[config.mk]
export PLATFORM = asap7
export DESIGN_NAME = debounce_multi
export DESIGN_NICKNAME = d
export VERILOG_FILES = /design/src/rtl/debounce_multi.sv
export SDC_FILE = /design/constraint.sdc
export NUM_CORES = 1
export LEC_CHECK = 0
export BUFFER_PORTS_ARGS = -buffer_cell BUFx2_ASAP7_75t_R
export CELL_PAD_IN_SITES_DETAIL_PLACEMENT = 0
export CELL_PAD_IN_SITES_GLOBAL_PLACEMENT = 1
export CORE_MARGIN = 1.5
export CORE_UTILIZATION = 44
export CORNER = BC
export DETAILED_ROUTE_END_ITERATION = 16
export GPL_ROUTABILITY_DRIVEN = 0
export HOLD_SLACK_MARGIN = 3.0
export PLACE_DENSITY_LB_ADDON = 0.1
export SLEW_MARGIN = 20
export SYNTH_ARGS = -nofsm -noshare
export SYNTH_HDL_FRONTEND = slang
export SYNTH_SLANG_ARGS = --single-unit
[constraint.sdc]
# times in ps, capacitances in fF
create_clock -name clk -period 190 [get_ports clk]
set_input_delay 9.5 -clock clk [delete_from_list [all_inputs] [get_ports clk]]
set_output_delay 9.5 -clock clk [all_outputs]
set_load 1 [all_outputs]
[src/rtl/debounce_multi.sv]
// ---------------------------------------------------------------------------
// debounce_multi
//
// Parametrised N-channel debouncer for pushbuttons and switches. It replaces
// the older fixed 5-button/8-switch debouncer. Every raw input is brought into
// the clk domain through a flop chain. It is then sampled on a shared
// prescaled tick and filtered by a stability counter that belongs to that
// channel alone. The block reports the clean level and one-cycle edge pulses.
// It also exports the sample tick so that neighbouring blocks can share it.
//
// Build option: DEBOUNCE_AUTOREPEAT_EN
//   - When defined, each channel gets a press/auto-repeat FSM that drives
//     key_pulse.
//   - When undefined, key_pulse is simply the rise pulse.
//
// Ports
//   clk        : system clock (100 MHz)
//   rst        : asynchronous active-high reset; every output reads 0 while it
//                is high
//   raw_in     : [NUM_CH] unsynchronised button/switch levels
//   db_out     : [NUM_CH] debounced levels
//   rise_pulse : [NUM_CH] one clk cycle on each debounced 0->1 transition
//   fall_pulse : [NUM_CH] one clk cycle on each debounced 1->0 transition
//   key_pulse  : [NUM_CH] press event, plus the auto-repeat events when that
//                option is built
//   tick       : one-cycle sample strobe, every TICK_DIV clk cycles
// ---------------------------------------------------------------------------
module debounce_multi #(
  parameter int NUM_CH             = 13,
  parameter int SYNC_STAGES        = 2,
  parameter int TICK_DIV           = 100000,
  parameter int STABLE_TICKS       = 5,
  parameter int REPEAT_DELAY_TICKS = 500,
  parameter int REPEAT_RATE_TICKS  = 100
) (
  input  logic              clk,
  input  logic              rst,
  input  logic [NUM_CH-1:0] raw_in,
  output logic [NUM_CH-1:0] db_out,
  output logic [NUM_CH-1:0] rise_pulse,
  output logic [NUM_CH-1:0] fall_pulse,
  output logic [NUM_CH-1:0] key_pulse,
  output logic              tick
);

  // Reject configurations the datapath cannot represent. The repeat
  // parameters only matter when auto-repeat is built, but they are held to
  // the same sanity rule in every build so that the same instance stays
  // legal under either build option.
  if (SYNC_STAGES < 2) begin : g_bad_sync
    $error("debounce_multi: SYNC_STAGES must be >= 2");
  end
  if (TICK_DIV < 1) begin : g_bad_div
    $error("debounce_multi: TICK_DIV must be >= 1");
  end
  if (STABLE_TICKS < 1) begin : g_bad_stable
    $error("debounce_multi: STABLE_TICKS must be >= 1");
  end
  if (REPEAT_DELAY_TICKS < 1 || REPEAT_RATE_TICKS < 1) begin : g_bad_repeat
    $error("debounce_multi: REPEAT_*_TICKS must be >= 1");
  end

  // With TICK_DIV == 1 the prescaler collapses to a single flop that stays
  // at 0, which keeps tick permanently high.
  localparam int PW = (TICK_DIV > 1) ? $clog2(TICK_DIV) : 1;
  localparam int CW = $clog2(STABLE_TICKS + 1);

  localparam logic [PW-1:0] PRESC_LAST = PW'(TICK_DIV - 1);
  localparam logic [CW-1:0] CNT_LAST   = CW'(STABLE_TICKS - 1);

  // Synchroniser chain
  logic [SYNC_STAGES-1:0][NUM_CH-1:0] sync_q;
  logic [SYNC_STAGES-1:0][NUM_CH-1:0] sync_d;
  logic [NUM_CH-1:0]                  sync_in;

  always_comb begin
    sync_d = {sync_q[SYNC_STAGES-2:0], raw_in};
  end

  assign sync_in = sync_q[SYNC_STAGES-1];

  always_ff @(posedge clk or posedge rst) begin
    if (rst) begin
      sync_q <= '0;
    end else begin
      sync_q <= sync_d;
    end
  end

  // Sample-tick prescaler
  logic [PW-1:0] presc_q;
  logic [PW-1:0] presc_d;
  logic          tick_raw;

  assign tick_raw = (presc_q == PRESC_LAST);

  always_comb begin
    presc_d = presc_q + PW'(1);
    if (tick_raw) begin
      presc_d = '0;
    end
  end

  always_ff @(posedge clk or posedge rst) begin
    if (rst) begin
      presc_q <= '0;
    end else begin
      presc_q <= presc_d;
    end
  end

  // The prescaler idles at 0 in reset. That value would already decode as a
  // tick when TICK_DIV == 1, so the exported strobe is masked while reset is
  // held.
  assign tick = tick_raw & ~rst;

  // Per-channel stability filter
  logic [NUM_CH-1:0][CW-1:0] cnt_q;
  logic [NUM_CH-1:0][CW-1:0] cnt_d;
  logic [NUM_CH-1:0]         db_q;
  logic [NUM_CH-1:0]         db_d;
  logic [NUM_CH-1:0]         db_prev_q;

  always_comb begin
    cnt_d = cnt_q;
    db_d  = db_q;
    if (tick_raw) begin
      for (int ch = 0; ch < NUM_CH; ch++) begin
        if (sync_in[ch] == db_q[ch]) begin
          // One agreeing sample throws away any partial qualification.
          cnt_d[ch] = '0;
        end else if (cnt_q[ch] == CNT_LAST) begin
          db_d[ch]  = sync_in[ch];
          cnt_d[ch] = '0;
        end else begin
          cnt_d[ch] = cnt_q[ch] + CW'(1);
        end
      end
    end
  end

  always_ff @(posedge clk or posedge rst) begin
    if (rst) begin
      cnt_q     <= '0;
      db_q      <= '0;
      db_prev_q <= '0;
    end else begin
      cnt_q     <= cnt_d;
      db_q      <= db_d;
      db_prev_q <= db_q;
    end
  end

  // Edge pulses: both flops clear together in reset, so neither the
  // assertion nor the release of reset can produce a pulse.
  assign db_out     = db_q;
  assign rise_pulse = db_q & ~db_prev_q;
  assign fall_pulse = ~db_q & db_prev_q;

`ifdef DEBOUNCE_AUTOREPEAT_EN
  // Per-channel press / auto-repeat FSM
  localparam int RMAX = (REPEAT_DELAY_TICKS > REPEAT_RATE_TICKS) ?
                        REPEAT_DELAY_TICKS : REPEAT_RATE_TICKS;
  localparam int RW   = $clog2(RMAX + 1);

  localparam logic [RW-1:0] DELAY_LAST = RW'(REPEAT_DELAY_TICKS - 1);
  localparam logic [RW-1:0] RATE_LAST  = RW'(REPEAT_RATE_TICKS - 1);

  typedef enum logic [1:0] {
    ST_IDLE   = 2'd0,
    ST_DELAY  = 2'd1,
    ST_REPEAT = 2'd2
  } rep_state_e;

  rep_state_e        rep_state_q [NUM_CH];
  rep_state_e        rep_state_d [NUM_CH];
  logic [RW-1:0]     rep_cnt_q   [NUM_CH];
  logic [RW-1:0]     rep_cnt_d   [NUM_CH];
  logic [NUM_CH-1:0] key_d;

  always_comb begin
    key_d = '0;
    for (int ch = 0; ch < NUM_CH; ch++) begin
      rep_state_d[ch] = rep_state_q[ch];
      rep_cnt_d[ch]   = rep_cnt_q[ch];
      if (!db_q[ch]) begin
        // Release overrides every state and suppresses any pending repeat,
        // including a repeat that would coincide with the release cycle.
        rep_state_d[ch] = ST_IDLE;
        rep_cnt_d[ch]   = '0;
      end else begin
        case (rep_state_q[ch])
          ST_IDLE: begin
            if (rise_pulse[ch]) begin
              rep_state_d[ch] = ST_DELAY;
              rep_cnt_d[ch]   = '0;
              key_d[ch]       = 1'b1;
            end
          end
          ST_DELAY: begin
            if (tick_raw) begin
              if (rep_cnt_q[ch] == DELAY_LAST) begin
                rep_state_d[ch] = ST_REPEAT;
                rep_cnt_d[ch]   = '0;
                key_d[ch]       = 1'b1;
              end else begin
                rep_cnt_d[ch] = rep_cnt_q[ch] + RW'(1);
              end
            end
          end
          ST_REPEAT: begin
            if (tick_raw) begin
              if (rep_cnt_q[ch] == RATE_LAST) begin
                rep_cnt_d[ch] = '0;
                key_d[ch]     = 1'b1;
              end else begin
                rep_cnt_d[ch] = rep_cnt_q[ch] + RW'(1);
              end
            end
          end
          default: begin
            rep_state_d[ch] = ST_IDLE;
            rep_cnt_d[ch]   = '0;
          end
        endcase
      end
    end
  end

  always_ff @(posedge clk or posedge rst) begin
    if (rst) begin
      for (int ch = 0; ch < NUM_CH; ch++) begin
        rep_state_q[ch] <= ST_IDLE;
        rep_cnt_q[ch]   <= '0;
      end
    end else begin
      for (int ch = 0; ch < NUM_CH; ch++) begin
        rep_state_q[ch] <= rep_state_d[ch];
        rep_cnt_q[ch]   <= rep_cnt_d[ch];
      end
    end
  end

  // The press event coincides with rise_pulse. Each repeat event lands in
  // the tick cycle that completes its period.
  assign key_pulse = key_d;
`else
  assign key_pulse = rise_pulse;
`endif

endmodule

======== Yosys cells after proc, flatten, opt, wreduce, memory -nomap -nowiden ========
Cells that the tools add are included.
word-level totals
  register bits ........................... 108
  bits in writable memories ............... 0
  latch bits .............................. 0
  memories kept ........................... 0
  ROM bits ................................ 0
  logic and storage cells ................. 130
  input port bits ......................... 15
operators by class
  bitwise operators ....................... 19
  magnitude comparators ................... 0
  multiplexer cells ....................... 27
  div/mod/pow operators ................... 0
  $mul .................................... 0
  equal/unequal tests ..................... 27
  reductions and logical operators ........ 13
  shift-type cells ........................ 0
  $add $sub $neg .......................... 14
operator list
  operator                                        count
  2-to-1 mux 3 bit                                26
  adder 3 x 1 -> 3 bit (second input constant)    13
  equality test 3 bit (second input constant)     13
  AND reduction 3 bit                             13
  bitwise AND 13 bit                              2
  inverter 13 bit                                 2
  adder 17 x 1 -> 17 bit (second input constant)  1
  equality test 17 bit (second input constant)    1
  2-to-1 mux 17 bit                               1
  inverter 1 bit                                  14
  equality test 1 bit                             13
  bitwise AND 1 bit                               1

======== Logic depth before layout (Yosys ltp) ========
Gate-level depths: netlist of the first run.
  depth in word-level cells ............... 3
  depth in mapped cells ................... 6
  depth with buffers taken out ............ 4

======== Worst setup path before layout of the first run ========
OpenSTA, ideal clock, no wires.
  kind .................................... reg2reg
  from .................................... reg presc_q[0]
  to ...................................... reg presc_q[16]
  setup slack ............................. -15.4 ps
  period minus slack after synthesis ...... 205.4 ps
  required time ........................... 175.3 ps
  cell stages (with the launch flop) ...... 7
  arrival time ............................ 190.7 ps
  cells stage by stage .................... DFFASRHQNx1 OR5x1 BUFx3 BUFx2 NOR3x1 AND5x1 OA21x2
on the way
  word-level cells in the longest chain between the ends .. 2
  elaborated cells between the ends (all ways) .. 3
  those cells by class .................... add/sub: 1; eq/ne: 1; mux: 1
RTL lines
  item                                                            line    text
  start, declared                                                 91      logic [PW-1:0] presc_q;
  start signal, assigned                                          108     presc_q <= presc_d;
  adder 17 x 1 -> 17 bit or equality test 17 bit (tied branches)  98, 95
  2-to-1 mux 17 bit *                                             99      if (tick_raw) begin
  net presc_d[16]                                                 92      logic [PW-1:0] presc_d;
The timed path passes the listed nets; every way through them passes the cells marked *.
A chain may end at the register's enable or synchronous reset.

======== Worst setup path in the final report of the first run ========
  from .................................... reg presc_q[0]
  to ...................................... reg db_q[5] (netlist: db_out[5])
on the way
  word-level cells in the longest chain between the ends .. 2
RTL lines
  item                                  line  text
  equality test 17 bit                  95    assign tick_raw = (presc_q == PRESC_LAST);
  AND reduction 3 bit (no source line)  -
  end signal, assigned                  145   db_q <= '0;
  end signal, assigned                  149   db_q <= db_d;
  end, declared                         120   logic [NUM_CH-1:0] db_q;
Every way passes these cells.

==> metrics.txt, run 1 <==
Critical Path End Type flop; drt drc 0; Crit path buffers/inverters 2; Avg Cell Area, Syn 0.153 um^2; area leader, netlist DFFASRHQNx1; Antenna Nets Post-Route 0; Slew headroom 73.6%; HP Class in -> async; Post-DP HPWL 1160 um; vias per cell 6.92; Slew Limit Fails 0; post-synth cell types 30; Root Buffer BUFx4; chip height 16.5 um; nets@finish 815; Port Buf Inserts 67; Area Growth Syn to Fin 29.8%; fraction of the mapped netlist area in compound gates 13.4%; largest net degree at the start of global routing 44; Leak 0.0540 uW; Worst-path clk slew 22 ps; R2R setup slack -7 ps; clk sink count 108; pwr dens 10600 mW/mm^2; CP delay by family, top simple AND/OR/NAND/NOR gates; routed vias 6245; fraction of layout cells with a size suffix above 1 36.6%; count of warnings emitted by yosys 1; Overflow after GRT 0; maximum vdd drop 0.00465 V; cells after synthesis 526; largest family of logic cells by synthesized area simple AND/OR/NAND/NOR gates; final core occ 58.5%; DRT iter0 DRCs 211; TritonCTS Buffers 9; failing checks setup timing; vias in the first global route 5723; Worst Tran Pin Value 84.4 ps; drt first pass iters 4; Post-Syn Area 80.2 um^2; Max Freq 5090 MHz; Longest Clk Path Bufs 2; Period minus WS final 197 ps; antenna cells 0; first-pass GRT wire length 2780 um; IO Pins 68; CP max FO 12; Die ar. 272 um^2; core region area 178 um^2; Max-Cap Viols 0; Starting Density 45.1%; M4 routed WL 151 um; slowest stage delay, CP 46 ps; simple-gate share of the synthesized area 22.7%; critical path required time 227 ps; type of the worst setup path reg -> reg; Clock Latency Late Sink 51 ps; routed length on M3 922 um; Critical-path top delay cell DFFASRHQNx1; row count 49; setup TNS -68.8 ps; status finished, violations left; routed wire length 1790 um; drt wl/cell 1.98 um; Adder-Cell Fraction of Synth Area 0%; GRT Util Overall 7.91%; flops & latches, synth 108; crit path cell chain BUFx3 -> OR5x1 -> BUFx6f -> OR4x1 -> OR3x1 -> AOI21x1; setup ws final -6.60 ps; H-tree levels 3; XOR/XNOR share of the synthesized area 5.42%; Chip Width 16.5 um; critical path arrival 234 ps; Synth area leaders DFFASRHQNx1 51%, AND5x1 5.4%, XOR2x2 4.4%, INVx1 4.1%, AND3x1 3.5%; CTS tree built; fin crit share 103%; RSZ-0062 raised after global routing true; Fin. Hold Viols 0; Seq/Total Area, Yosys 51.0%; final setup fails 22; top cell type's share of synthesized area 51.0%; WL M2 679 um; Fin Clk Skew 3.69 ps; CP Launch Type flop
==> synth_stat cells (all sizes together) <==
library cell and number:
AND2 27, AND3 32, AND5 37, NOR2 17
AO32 12, OR2 4, AOI21 13, XNOR2 5
AOI211 1, OA31 1, BUF 36, NAND2 3
OR5 3, OA21 16, AO21 21, AO221 13
DFFASRHQN 108, OAI21 2, AND4 20, NOR3 2
XOR2 22, NAND3 1, AO22 12, OR3 23
OR4 17, TIEHI 1, INV 76, AO211 1
==> worst min-delay path: stages <==
cell and delay, ps:
BUFx2 13, BUFx2 14, BUFx2 13, INVx2 9, BUFx6f 21
==> flip-flops by register name, indices dropped and copies added (netlist names) <==
| signal | flops |
|---|---|
| sync_d | 13 |
| db_out | 13 |
| cnt_q | 39 |
| presc_q | 17 |
| sync_in | 13 |
| db_prev_q | 13 |
==> final timing paths <==
| path | cells past startpoint | from | endpoint |
|---|---|---|---|
| min in group clk | 6 | raw_in[1] | sync_d[14] |
| max in group asynchronous | 5 | rst | db_out[5] |
| max reg2reg | 6 | presc_q[0] | db_out[5] |
| min | 5 | rst | sync_d[15] |
| max | 6 | presc_q[0] | db_out[5] |
| min reg2reg | 1 | sync_d[24] | sync_in[11] |
==> through the flow <==
stage / power, uW / instance area (um^2) / setup slack, ps / std cells / hold slack [ps]
floorplan: 603 / 85.3 / -12.4 / 633 / -0.472
global placement: 617 / 94.3 / 7.21 / 800 / 10.6
detailed placement: 617 / 94.3 / 5.64 / 800 / 10.6
CTS: 1110 / 102 / -12.1 / 894 / 8.39
global route: 1140 / 104 / -11.0 / 902 / 4.28
finish: 1100 / 104 / -6.60 / 902 / 4.65
==> layer usage <==
metal / share of wire, % / track usage, %
M3: 52 / 16.6
M4: 8.4 / 2.19
M6: 0 / 0
M7: 0 / 0
M2: 38 / 18.2
M5: 2.0 / 1.48
==> logic make-up (layout without fill, tap and decap cells) <==
kind of cell | Yosys count | in the layout
buf+inv | 112 | 283
simple gates | 186 | 186
compound gates | 92 | 92
other cells | 1 | 108
flops | 108 | 108
xor+xnor | 27 | 27
==> layout make-up <==
type / count / area [um^2]
Fill cell: 914 / 73.8
Tap cell: 98 / 2.86
Inverter: 76 / 3.34
Tie cell: 108 / 4.72
Sequential cell: 108 / 40.9
Multi-Input combinational cell: 305 / 34.7
Timing Repair Buffer: 192 / 15.9
Clock buffer: 14 / 1.55
Clock inverter: 1 / 0.0729
==> report_power, final <==
part / leakage (uW) / switching (uW) / internal (uW)
Clock: 0.00124 / 272 / 196
Combinational: 0.0414 / 56.7 / 43.1
Sequential: 0.0113 / 5.70 / 526
==> timing repair <==
action                                  in CTS  in global routing
endpoints found under the setup margin       1                 55
setup buffers                               11                  9
resized for setup                            9                 14
hold endpoints to repair                    31                  0
pin swaps                                    6                 16
cloned                                       0                  2
hold buffers                                68                  0
==> cell usage in the layout, fill, tap and decap left out, types with 2 or more instances in the layout <==
cell and instances:
XOR2x2 22, TIEHIx1 108, AOI21x1 13, OR4x1 17, NOR3x2 2, AO221x1 13
XNOR2x2 4, OAI21x1 2, BUFx3 42, AO32x1 12, OR2x2 4, OR3x1 23
AND5x2 5, NAND2x1 2, OR5x1 3, AND5x1 32, AND2x2 26, BUFx12f 2
NOR2x1 16, OA21x2 16, INVx1 75, AND4x1 19, BUFx4 10, AO22x1 12
BUFx6f 12, DFFASRHQNx1 108, AO21x1 21, BUFx2 137, AND3x1 32
No activity file was read; power rests on OpenSTA's default activity.
==> run 2: changes to the inputs <==
ABC_AREA = 1   (was unset)
SLEW_MARGIN = 30   (was 20)
==> run 2 against run 1 <==
The run still ends with setup timing unresolved. Synthesized cell count grew 12%. Sequential share of layout area shrank 3.2 points. Area after synthesis grew 8.3%. Largest cell class is now multi-input gates. Global-route usage shrank 1.3 points. Register-to-register slack lost 11 ps. First-iteration DRC count shrank 61%. Critical path depth grew 2. Final cell count grew 9.1%. Largest power group unchanged. Non-clock buffer count grew 3. Via count shrank 7.8%.
==> metrics.txt, run 2 <==
vias in the first global route 5593; Int Pwr 710 uW; net switching power 371 uW; Clock Latency Late Sink 51 ps; Port Buf Inserts 67; Overflow after GRT 0; routed wire length 1580 um; Slew Limit Fails 0; Area Growth Syn to Fin 30.4%; Max-Cap Viols 0; row count 51; setup ws final -18.5 ps; Worst Tran Pin Value 73.0 ps; nets@finish 892; status finished, violations left; Leak 0.0625 uW; RSZ-0062 raised after global routing true; count of warnings emitted by yosys 1; Longest Clk Path Bufs 2; commonest non-fill, non-tap cell in the layout BUFx2; pwr dens 9540 mW/mm^2; H-tree levels 3; clock network fraction of total power 40.9%; fraction of layout cells with a size suffix above 1 37.6%; count leader, synth DFFASRHQNx1; Comb pwr share 9.9%; post-synth cell types 29; largest registers cnt_q (39), presc_q (17); Biggest register cnt_q; Critical Path End Type output pin; CP Launch Type flop; Fin. Hold Viols 0; failing checks setup timing; GRT Util Overall 6.65%; maximum vdd drop 0.00466 V; flops & latches, synth 108; area leader, netlist DFFASRHQNx1; drt first pass iters 3; Synth area leaders DFFASRHQNx1 47%, NOR2x1 7.5%, NAND2x1 5.8%, NAND3x1 5.7%, AOI21x1 4.8%; routed vias 5760; Chip Width 17.1 um; Avg Cell Area, Syn 0.148 um^2; asr flop ratio synth 100%; most frequent cells in the layout 134 x BUFx2, 108 x DFFASRHQNx1, 108 x TIEHIx1; Slew headroom 77.2%; Post-DP HPWL 1080 um; setup TNS -434 ps; drt wl/cell 1.61 um; Root Buffer BUFx4; Fin Clk Skew 3.56 ps; largest net degree at the start of global routing 35; sw frac 34.3%; Flop pwr share 49.2%; top_reg_cell synth DFFASRHQNx1; Antenna Nets Post-Route 0; Starting Density 44.9%; CP max FO 3; Seq/Total Area, Yosys 47.1%; critical path arrival 199 ps; vias per cell 5.85; final setup fails 49; HP Class in -> async; most frequent cells after synthesis 108 x DFFASRHQNx1, 94 x INVx1, 74 x NOR2x1; antenna cells 0; Pwr Total 1080 uW; TritonCTS Buffers 9; Worst-path clk slew 23 ps; drt drc 0; Hold WS 8.07 ps; cells after synthesis 587; Period minus WS final 209 ps; max reg flops 39; clk sink count 108; Die ar. 291 um^2; first-pass GRT wire length 2530 um; Post-Syn Area 86.9 um^2; IO Pins 68; fin crit share 110%; core region area 193 um^2; critical path required time 181 ps; Max Freq 4800 MHz; CTS tree built; top cell type's share of synthesized area 47.1%; chip height 17.1 um; type of the worst setup path reg -> out; DRT iter0 DRCs 82
run 2: cells by family (layout without fill, tap and decap cells):
family	Yosys count	count (layout)	synth area share (%)
other	1	108	0.0503
AND/OR/NAND/NOR	247	250	29.4
AO/OA/AOI/OAI	74	74	9.90
buffers and inverters	130	315	8.52
flip-flops	108	108	47.1
XOR/XNOR	27	27	5.00
run 2: through the flow:
stage               std cells  setup slack, ps  util (%)  instance area [um^2]
floorplan                 694            -4.68         -                  91.8
global placement          870             4.17      51.9                   100
detailed placement        870             1.61      51.9                   100
CTS                       964            -21.7      56.0                   108
global route              984            -27.4      58.6                   113
finish                    984            -18.5      58.6                   113
run 2: layer usage:
metal	up-vias	global-route usage, %	wire (um)
M1	2242	-	-
M2	3259	13.7	566
M3	202	14.9	875
M4	57	2.02	97
M5	0	1.39	45
M6	0	0	0
M7	-	0	0
run 2: worst max-delay path, stage by stage (launching register included):
cell and delay (ps):
DFFASRHQNx1 52, INVx3 11, NOR2x2 11, NAND2x2 11
NOR2x2 10, NAND3x2 17, BUFx12f 15, NOR2x2 6
BUFx3 13
run 2: cell type report:
type	instances	area [um^2]
clock buffer	9	0.919
clock inverter	7	0.612
fill	1044	80.0
inverter	104	4.80
multi-input combinational	351	41.4
sequential	108	40.9
tap	102	2.97
tie	108	4.72
timing repair buffer	195	16.9
run 2: path summary, 6_finish.rpt:
| path | startpoint | to | slack [ps] | depth (start not counted) |
|---|---|---|---|---|
| worst max-delay path | presc_q[6] | tick | -19 | 8 |
| max in group asynchronous | rst | cnt_q[1] | 146 | 5 |
| min in group clk | raw_in[11] | sync_d[24] | 14 | 6 |
| worst min-delay path | rst | cnt_q[35] | 8 | 5 |
| worst max register to register | presc_q[6] | db_out[5] | -17 | 10 |
| worst min register to register | sync_d[15] | sync_in[2] | 29 | 1 |
run 2: power groups by stage:
stage,Clock (uW),Combinational [uW],Sequential (uW)
floorplan,0,59.4,549
global placement,0,75.1,549
detailed placement,0,75.6,549
CTS,454,106,532
global route,474,114,533
finish,442,107,532
run 2: what timing repair did:
item | CTS | global route
pin swaps | 5 | 19
hold buffers | 68 | 0
setup buffers | 9 | 14
endpoints found under the setup margin | 12 | 57
gates cloned | 1 | 6
resized for setup | 13 | 44
endpoints found under the hold margin | 33 | 0
==> run 3: changes to the inputs <==
CORE_UTILIZATION = 50   (was 44)
SETUP_SLACK_MARGIN = 15.0   (was unset)
clock period = 260 ps   (was 190 ps; I/O delays follow)
==> run 3 against run 2 <==
Largest cell class is now registers. The run now ends clean. Highest routed layer unchanged. Largest power group unchanged. Worst setup slack better by 47 ps. Power fell by 23%. Global-route usage rose by 0.15 points. Count of clock-buffer cells in the layout increased by 5.
==> metrics.txt, run 3 (synthesis gave the netlist of run 2 again) <==
status finished, final reports clean; clock network fraction of total power 44.5%; maximum vdd drop 0.00349 V; net switching power 254 uW; max reg flops 39; setup TNS 0 ps; Critical Path End Type output pin; Period minus WS final 232 ps; Max-Cap Viols 0; sw frac 30.6%; Int Pwr 575 uW; IO Pins 68; DP Area 97.4 um^2; vias in the first global route 5296; type of the worst setup path reg -> out; routed wire length 1400 um; CP Launch Type flop; drt drc 0; Worst-path clk slew 23 ps; Biggest register cnt_q; CP delay by family, top simple AND/OR/NAND/NOR gates; CTS tree built; fill count 902; HP Class in -> reg; Fin. Hold Viols 0; Critical-path top delay cell DFFASRHQNx1; first-pass GRT wire length 2400 um; Die ar. 262 um^2; Fin Clk Skew 3.81 ps; multi-input logic area 38.5 um^2; final core occ 61.3%; Port Buf Inserts 67; critical path required time 247 ps; slowest stage delay, CP 50 ps; Slew Limit Fails 0; final instance area 104 um^2; Starting Density 51.1%; Clock Latency Late Sink 50 ps; Worst Tran Pin Value 103 ps; drt wl/cell 1.52 um; post-place setup slack 47.5 ps; critical path arrival 219 ps; Flop pwr share 46.8%; Crit path buffers/inverters 2; drt first pass iters 2; CP max FO 10; Longest Clk Path Bufs 2; row count 48; crit path cell chain AND2x2 -> NAND2x2 -> NOR2x1 -> NAND3x2 -> BUFx6f -> NOR2x1 -> BUFx2; H-tree levels 3; chip height 16.2 um; clk sink count 108; Comb pwr share 8.6%; Reg area 40.9 um^2; antenna cells 0; Chip Width 16.2 um; fin crit share 89.2%; Overflow after GRT 0; nets@finish 833; commonest non-fill, non-tap cell in the layout BUFx2; Max Freq 4310 MHz; TritonCTS Buffers 9; fraction of layout cells with a size suffix above 1 29.4%; core region area 170 um^2; most frequent cells in the layout 123 x BUFx2, 108 x DFFASRHQNx1, 108 x TIEHIx1; routed vias 5379; crit-path most repeated cell NOR2x1; pwr dens 7960 mW/mm^2; Post-DP HPWL 999 um; largest net degree at the start of global routing 52; Antenna Nets Post-Route 0; setup ws final 28.1 ps; final setup fails 0; vias per cell 5.85; Leak 0.0510 uW; Root Buffer BUFx4; DRT iter0 DRCs 105; GRT Util Overall 6.80%; RSZ-0062 raised after global routing false; largest registers cnt_q (39), presc_q (17); Slew headroom 67.7%; Area Growth Syn to Fin 20.0%
## run 3: cell count changes in the layout (fill, tap and decap cells not counted), moves of 7 or more
| cell | delta |
|---|---|
| BUFx6f | -12 |
| NOR2x2 | -7 |
| NAND3x2 | -13 |
| NOR2x1 | +7 |
| BUFx3 | -26 |
| BUFx2 | -11 |
| NAND3x1 | +13 |
## run 3: final cells by class
cell class	instances	area share, %
Clock buffer	14	1.62
Clock inverter	2	0.182
Inverter	104	4.53
Multi-Input combinational cell	348	37.0
Sequential cell	108	39.3
Tap cell	96	2.69
Tie cell	108	4.53
Timing Repair Buffer	139	10.2
## run 3: metrics by stage
step	total power [uW]	hold slack (ps)	instances
floorplan	445	3.03	694
global placement	454	14.1	839
detailed placement	454	14.1	839
CTS	836	3.84	914
global route	856	3.55	919
finish	830	6.45	919
## run 3: power by group through the flow
stage               Combinational (uW)  Sequential, uW  Clock [uW]
floorplan                         43.2             402           0
CTS                               70.7             389         376
global placement                  52.9             401           0
detailed placement                53.2             401           0
global route                      76.5             389         390
finish                            71.7             389         370
## run 3: final timing paths
kind / cells after the start / endpoint / slack (ps) / from
max in group asynchronous: 6 / db_out[6] / 159 / rst
setup / recovery: 7 / tick / 28 / presc_q[5]
setup reg to reg: 7 / db_out[12] / 55 / presc_q[10]
min in group asynchronous: 5 / sync_d[25] / 13 / rst
hold reg to reg: 1 / sync_in[9] / 29 / sync_d[22]
hold / removal: 5 / sync_d[24] / 6 / raw_in[11]
## run 3: routing by layer
metal / vias up / wire [um] / GRT usage [%]
M1: 2134 / - / -
M5: 0 / 32 / 1.39
M4: 44 / 96 / 2.60
M2: 3033 / 522 / 14.4
M7: - / 0 / 0
M6: 0 / 0 / 0
M3: 168 / 749 / 14.6
## run 3: what timing repair did
action | in CTS | in global routing
setup buffers | 5 | 4
endpoints found under the setup margin | 1 | 1
gates resized for setup | 1 | 2
hold buffers | 54 | 1
endpoints found under the hold margin | 40 | 3
cloned | 0 | 0
pin swaps | 0 | 3
## run 3: tightest hold or removal path, stage by stage
cell	delay, ps
BUFx2	10
BUFx2	12
BUFx2	12
BUFx2	12
BUFx2	12
